==> src/rtl/spi_master_ctrl_if.sv <==
// spi_master_ctrl_if: host handshake and SPI pin bundle for spi_master_ctrl.
// The master modport is the controller's view; slave is the host/pin side.
interface spi_master_ctrl_if #(
   parameter int DATA_WIDTH = 8
);
   logic                  start;
   logic [2:0]            sel;
   logic [DATA_WIDTH-1:0] tx_data;
   logic                  miso;
   logic                  sclk;
   logic                  mosi;
   logic                  cs_n;
   logic                  busy;
   logic                  done;
   logic [DATA_WIDTH-1:0] rx_data;

   modport master (
      input  start, sel, tx_data, miso,
      output sclk, mosi, cs_n, busy, done, rx_data
   );

   modport slave (
      output start, sel, tx_data, miso,
      input  sclk, mosi, cs_n, busy, done, rx_data
   );
endinterface

==> src/rtl/spi_master_ctrl.sv <==
// spi_master_ctrl: SPI mode-0 master, one word per start, SCLK half-period 2^sel clks.
// Optional macro SPI_CTRL_LSB_FIRST_EN selects LSB-first shifting (default MSB-first).
// All outputs come straight from flops; rst is asynchronous, active-low.
module spi_master_ctrl #(
   parameter int DATA_WIDTH = 8,
   parameter int HALF_W     = 8
) (
   input logic               clk,
   input logic               rst,
   spi_master_ctrl_if.master bus
);
   localparam int BW = $clog2(DATA_WIDTH + 1);

   typedef enum logic [1:0] {IDLE, SETUP, XFER, FINISH} state_t;

   state_t                state_q, state_d;
   logic [2:0]            sel_q, sel_d;
   logic [HALF_W-1:0]     half_q, half_d;
   logic [BW-1:0]         bit_cnt_q, bit_cnt_d;
   logic [DATA_WIDTH-1:0] tx_shift_q, tx_shift_d;
   logic [DATA_WIDTH-1:0] rx_shift_q, rx_shift_d;
   logic [DATA_WIDTH-1:0] rx_data_q, rx_data_d;
   logic                  sclk_q, sclk_d;
   logic                  mosi_q, mosi_d;
   logic                  cs_n_q, cs_n_d;
   logic                  busy_q, busy_d;
   logic                  done_q, done_d;

   // Half-period reload values: from the live sel when starting, from the
   // captured sel_q during the transfer so sel changes cannot disturb it.
   logic [HALF_W-1:0] start_reload;
   logic [HALF_W-1:0] run_reload;
   assign start_reload = (HALF_W'(1) << bus.sel) - HALF_W'(1);
   assign run_reload   = (HALF_W'(1) << sel_q)   - HALF_W'(1);

   // Bit-order dependent shift paths.
   logic                  tx_first;
   logic [DATA_WIDTH-1:0] tx_shifted;
   logic                  tx_next;
   logic [DATA_WIDTH-1:0] rx_shifted;
`ifdef SPI_CTRL_LSB_FIRST_EN
   assign tx_first   = bus.tx_data[0];
   assign tx_shifted = tx_shift_q >> 1;
   assign tx_next    = tx_shifted[0];
   assign rx_shifted = {bus.miso, rx_shift_q[DATA_WIDTH-1:1]};
`else
   assign tx_first   = bus.tx_data[DATA_WIDTH-1];
   assign tx_shifted = tx_shift_q << 1;
   assign tx_next    = tx_shifted[DATA_WIDTH-1];
   assign rx_shifted = {rx_shift_q[DATA_WIDTH-2:0], bus.miso};
`endif

   // Next-state and next-output logic for the transfer sequencer.
   always_comb begin
      state_d    = state_q;
      sel_d      = sel_q;
      half_d     = half_q;
      bit_cnt_d  = bit_cnt_q;
      tx_shift_d = tx_shift_q;
      rx_shift_d = rx_shift_q;
      rx_data_d  = rx_data_q;
      sclk_d     = sclk_q;
      mosi_d     = mosi_q;
      cs_n_d     = cs_n_q;
      busy_d     = busy_q;
      done_d     = 1'b0;
      unique case (state_q)
         IDLE: begin
            if (bus.start) begin
               state_d    = SETUP;
               sel_d      = bus.sel;
               half_d     = start_reload;
               bit_cnt_d  = '0;
               tx_shift_d = bus.tx_data;
               rx_shift_d = '0;
               mosi_d     = tx_first;
               sclk_d     = 1'b0;
               cs_n_d     = 1'b0;
               busy_d     = 1'b1;
            end
         end
         // SETUP is just the first low half-period, so it shares XFER's timing.
         SETUP, XFER: begin
            if (half_q != '0) begin
               half_d = half_q - HALF_W'(1);
            end else begin
               half_d = run_reload;
               if (!sclk_q) begin
                  // Rising edge: sample miso, count the bit.
                  state_d    = XFER;
                  sclk_d     = 1'b1;
                  rx_shift_d = rx_shifted;
                  bit_cnt_d  = bit_cnt_q + BW'(1);
               end else begin
                  // Falling edge: advance mosi unless this closes the last bit.
                  sclk_d = 1'b0;
                  if (bit_cnt_q == BW'(DATA_WIDTH)) begin
                     state_d = FINISH;
                  end else begin
                     tx_shift_d = tx_shifted;
                     mosi_d     = tx_next;
                  end
               end
            end
         end
         FINISH: begin
            state_d   = IDLE;
            cs_n_d    = 1'b1;
            busy_d    = 1'b0;
            done_d    = 1'b1;
            rx_data_d = rx_shift_q;
            mosi_d    = 1'b0;
            half_d    = '0;
            bit_cnt_d = '0;
         end
         default: state_d = IDLE;
      endcase
   end

   // State and output registers with asynchronous active-low reset.
   always_ff @(posedge clk or negedge rst) begin
      if (!rst) begin
         state_q    <= IDLE;
         sel_q      <= '0;
         half_q     <= '0;
         bit_cnt_q  <= '0;
         tx_shift_q <= '0;
         rx_shift_q <= '0;
         rx_data_q  <= '0;
         sclk_q     <= 1'b0;
         mosi_q     <= 1'b0;
         cs_n_q     <= 1'b1;
         busy_q     <= 1'b0;
         done_q     <= 1'b0;
      end else begin
         state_q    <= state_d;
         sel_q      <= sel_d;
         half_q     <= half_d;
         bit_cnt_q  <= bit_cnt_d;
         tx_shift_q <= tx_shift_d;
         rx_shift_q <= rx_shift_d;
         rx_data_q  <= rx_data_d;
         sclk_q     <= sclk_d;
         mosi_q     <= mosi_d;
         cs_n_q     <= cs_n_d;
         busy_q     <= busy_d;
         done_q     <= done_d;
      end
   end

   assign bus.sclk    = sclk_q;
   assign bus.mosi    = mosi_q;
   assign bus.cs_n    = cs_n_q;
   assign bus.busy    = busy_q;
   assign bus.done    = done_q;
   assign bus.rx_data = rx_data_q;
endmodule

==> src/flat_wrapper.sv <==
// flat-port wrapper written by rule: the top's interface ports become plain ports
module spi_master_ctrl_flat 
#(
   parameter int DATA_WIDTH = 8,
   parameter int HALF_W     = 8
)
  (clk, rst, bus_start, bus_sel, bus_tx_data, bus_miso, bus_sclk, bus_mosi, bus_cs_n, bus_busy, bus_done, bus_rx_data);
  spi_master_ctrl_if #(.DATA_WIDTH(DATA_WIDTH)) bus_i ();
  input logic clk;
  input logic rst;
  input wire logic [$bits(bus_i.start)-1:0] bus_start;
  input wire logic [$bits(bus_i.sel)-1:0] bus_sel;
  input wire logic [$bits(bus_i.tx_data)-1:0] bus_tx_data;
  input wire logic [$bits(bus_i.miso)-1:0] bus_miso;
  output wire logic [$bits(bus_i.sclk)-1:0] bus_sclk;
  output wire logic [$bits(bus_i.mosi)-1:0] bus_mosi;
  output wire logic [$bits(bus_i.cs_n)-1:0] bus_cs_n;
  output wire logic [$bits(bus_i.busy)-1:0] bus_busy;
  output wire logic [$bits(bus_i.done)-1:0] bus_done;
  output wire logic [$bits(bus_i.rx_data)-1:0] bus_rx_data;
  assign bus_i.start = bus_start;
  assign bus_i.sel = bus_sel;
  assign bus_i.tx_data = bus_tx_data;
  assign bus_i.miso = bus_miso;
  assign bus_sclk = bus_i.sclk;
  assign bus_mosi = bus_i.mosi;
  assign bus_cs_n = bus_i.cs_n;
  assign bus_busy = bus_i.busy;
  assign bus_done = bus_i.done;
  assign bus_rx_data = bus_i.rx_data;
  spi_master_ctrl #(.DATA_WIDTH(DATA_WIDTH), .HALF_W(HALF_W)) u_core (.clk(clk), .rst(rst), .bus(bus_i));
endmodule
==> config.mk <==
export PLATFORM = ihp-sg13g2
export DESIGN_NAME = spi_master_ctrl_flat
export DESIGN_NICKNAME = d
export VERILOG_FILES = /design/src/rtl/spi_master_ctrl_if.sv /design/src/rtl/spi_master_ctrl.sv /design/src/flat_wrapper.sv
export SDC_FILE = /design/constraint.sdc
export NUM_CORES = 1
export LEC_CHECK = 0
export ABC_AREA = 1
export BUFFER_PORTS_ARGS = -buffer_cell sg13g2_buf_4
export CORE_UTILIZATION = 45
export CTS_CLUSTER_DIAMETER = 60
export DETAILED_ROUTE_END_ITERATION = 8
export PLACE_DENSITY = 0.68
export SLEW_MARGIN = 25
export SYNTH_ARGS = -nofsm -noshare
export SYNTH_HDL_FRONTEND = slang
export SYNTH_SLANG_ARGS = --single-unit
==> constraint.sdc <==
create_clock -name clk -period 1.4 [get_ports clk]
set_input_delay 0.14 -clock clk [delete_from_list [all_inputs] [get_ports clk]]
set_output_delay 0.14 -clock clk [all_outputs]
set_load 0.02 [all_outputs]
==> out/summary.txt <==
R2R setup slack - 90 ps
Remaining DRCs - 0
type of origin of the critical path - register
io pins - 28
Routed Antenna Nets - 0
Max stage delay on crit path - 200 ps
drt pass-1 iters - 4
Hold Worst Slack - 84.5 ps
worst vdd ir - 9.31 mV
Die Width - 129 um
first-pass GRT wire length - 10,900 um
fmax - 762 MHz
Final min period - 1310 ps
clock tree root driver cell - buf_4
Worst Tran Pin Value - 224 ps
Metal2 global-route usage - 14.8%
DRT iter0 DRCs - 98
WL/cell - 21.5 um
LEAKAGE - 257 nW
core box area - 8530 um^2
PwrDens - 1060 nW/um^2
main area contributors after synthesis - dfrbpq_1 (55%), nand2_1 (11%), mux2_1 (6.3%)
Max-cap violations - 0
detailed placement HPWL - 5170 um
vias in the first global route - 1,879
Slew HR - 91.1%
Detailed Route WL - 6710 um
worst r2r src - u_core.half_q[0]
Tot GR Track Use - 5.95%
final cycle utilization of the critical path - 93.7%
initial antenna violation count - 0
Starting Density - 47.1%
cells on worst reg2reg path - 11
Syn Inst Count - 248
TritonCTS Buffers - 9
RSZ-0062 raised after global routing - yes
vias - 1,797
distinct cell type count after synthesis - 22
leading cell types in the layout, fill and taps excluded - nand2_1 (60), dfrbpq_1 (43), buf_4 (38), inv_1 (26), buf_1 (26)
kind of cell adding the most delay to the critical path - simple AND/OR/NAND/NOR gates
status - finished clean
fin worst setup slack - 88.2 ps
critical path class - register to register
fraction of layout cells with a size suffix above 1 - 18.3%
crit path DAT - 1420 ps
DR WL Metal3 - 3020 um
H-tree depth - 3
final slew viol count - 0
Hold Violations, Final - 0
clk slew on worst S/H paths - 50 ps
Area growth, synth to finish - 19.2%
grt total ovfl - 0
port bufs - 27
Die Y - 129 um
grt Metal4 use - 0%
row count - 24
detail-routed via count per cell - 5.76
commonest non-fill, non-tap cell in the layout - nand2_1
max-fanout violation count - 0
Metal2 Wirelength - 3550 um
TritonCTS clock tree - built
Yosys top cell by area - dfrbpq_1
worst-path fanout max - 8
Mean Syn Cell Area - 16.2 um^2
Worst-Skew Late Latency - 230 ps
Metal3 Use GR - 9.61%
crit end category - register
# nets final - 326
final total power - 0.00507 W
Worst Skew - 10.1 ps
Hold Path Class - primary input to register
Metal4 Wirelength - 136 um
Hold Path Depth - 3
Hold Path Origin - bus_miso
Ant. Diodes - 0
CP max-delay cell - dfrbpq_2
CP dominant cell by count - nor2_2
Syn Nets - 263
CP Buf/Inv Count - 2
FF+latch count, synth - 45
clk sinks - 45
Synth top area share - 54.9%
Most Used Layer, Global Route - Metal2
CTS Buffer Depth - 2
Seq/Total Area, Yosys - 54.9%
Hold EP - u_core.rx_shift_q[0]
Die ar. - 16,800 um^2
Post-Syn Area - 4020 um^2
Post-Place Worst Slack - -24.3 ps
Reg-to-Reg End - u_core.rx_shift_q[5]
worst-path cell chain - nor2_2 -> nand4_1 -> nor2_2 -> nand3_1 -> buf_4 -> nand2_2 -> nand2_2 -> nor2_2 -> buf_4 -> nand3_1 -> nand2_1
final setup vio count - 0
GP Congestion - 0.474
worst path required time - 1510 ps
largest net degree at the start of global routing - 9
Synth Warn # - 1
tapcell count - 0
Post-CTS Hold Buffers - 0
==> worst max path at each step <==
stage                           startpoint              endpoint  depth (start not counted)
after floorplan           u_core.half_q[1]  u_core.rx_shift_q[4]                         10
after global placement    u_core.half_q[0]  u_core.tx_shift_q[5]                         10
after detailed placement  u_core.half_q[0]  u_core.tx_shift_q[6]                         10
after CTS                 u_core.half_q[0]   u_core.bit_cnt_q[1]                          7
after global routing      u_core.half_q[0]  u_core.rx_shift_q[7]                         10
final                     u_core.half_q[0]  u_core.rx_shift_q[5]                         11
==> report_power, final <==
part           switching, W  internal (W)
Combinational       0.00106      0.000846
Clock              0.000280      0.000243
Sequential         0.000204       0.00244
Total               0.00155       0.00353
==> Yosys cell counts, drive strengths merged <==
| cell type | instances |
|---|---|
| o21ai | 21 |
| xnor2 | 3 |
| nand2b | 5 |
| nor2b | 1 |
| nand4 | 4 |
| a21oi | 12 |
| a22oi | 4 |
| and2 | 1 |
| buf | 6 |
| nor3 | 3 |
| xor2 | 1 |
| nor2 | 19 |
| dfrbpq | 45 |
| a21o | 1 |
| nand2 | 64 |
| mux2 | 14 |
| nand3 | 21 |
| inv | 23 |
==> worst min-delay path, stage by stage <==
cell     delay (ps)
buf_4            60
nand3_1          40
nand2_1          40
==> per-stage QoR <==
| stage | instances | setup TNS, ps | cell area [um^2] | util (%) |
|---|---|---|---|---|
| final | 312 | 0 | 4790 | 56.1 |
| after global routing | 312 | -529 | 4790 | 56.1 |
| after CTS | 309 | 0 | 4700 | 55.1 |
| after detailed placement | 296 | -36.9 | 4540 | 53.2 |
| after global placement | 296 | 0 | 4540 | 53.2 |
| after floorplan | 248 | 0 | 4020 | - |
==> final cells by class <==
| type | count | area (um^2) |
|---|---|---|
| fillers | 490 | 3750 |
| repair buffers | 58 | 651 |
| flip-flops and latches | 45 | 2210 |
| clock buffers | 9 | 131 |
| clock inverters | 3 | 16.3 |
| inverters | 23 | 125 |
| multi-input cells | 174 | 1660 |
==> layer usage <==
metal / vias up / share of wire (%)
Metal1: 982 / -
Metal2: 785 / 53
Metal3: 30 / 45
Metal4: 0 / 2.0
Metal5: - / 0
==> cells by family after synthesis <==
logic type,synth area share [%]
AND/OR/NAND/NOR,23.8
flip-flops,54.9
multiplexers,6.32
buffers and inverters,4.70
AO/OA/AOI/OAI,8.85
XOR/XNOR,1.45
==> flip-flops by register name (all words and copies together) (netlist names) <==
name,cells
u_core.rx_shift_q,8
u_core.bus.mosi,1
u_core.bus.rx_data,8
u_core.sel_q,3
u_core.bus.cs_n,1
u_core.state_q,2
u_core.half_q,8
u_core.bit_cnt_q,4
u_core.tx_shift_q,7
u_core.bus.done,1
u_core.bus.sclk,1
u_core.bus.busy,1
==> repair_timing <==
item / in CTS / in global routing
setup buffers: 1 / 4
resized for setup: 2 / 13
pin swaps: 1 / 5
endpoints found under the setup margin: 9 / 28
Note: power is estimated with default switching activity, not from simulation.
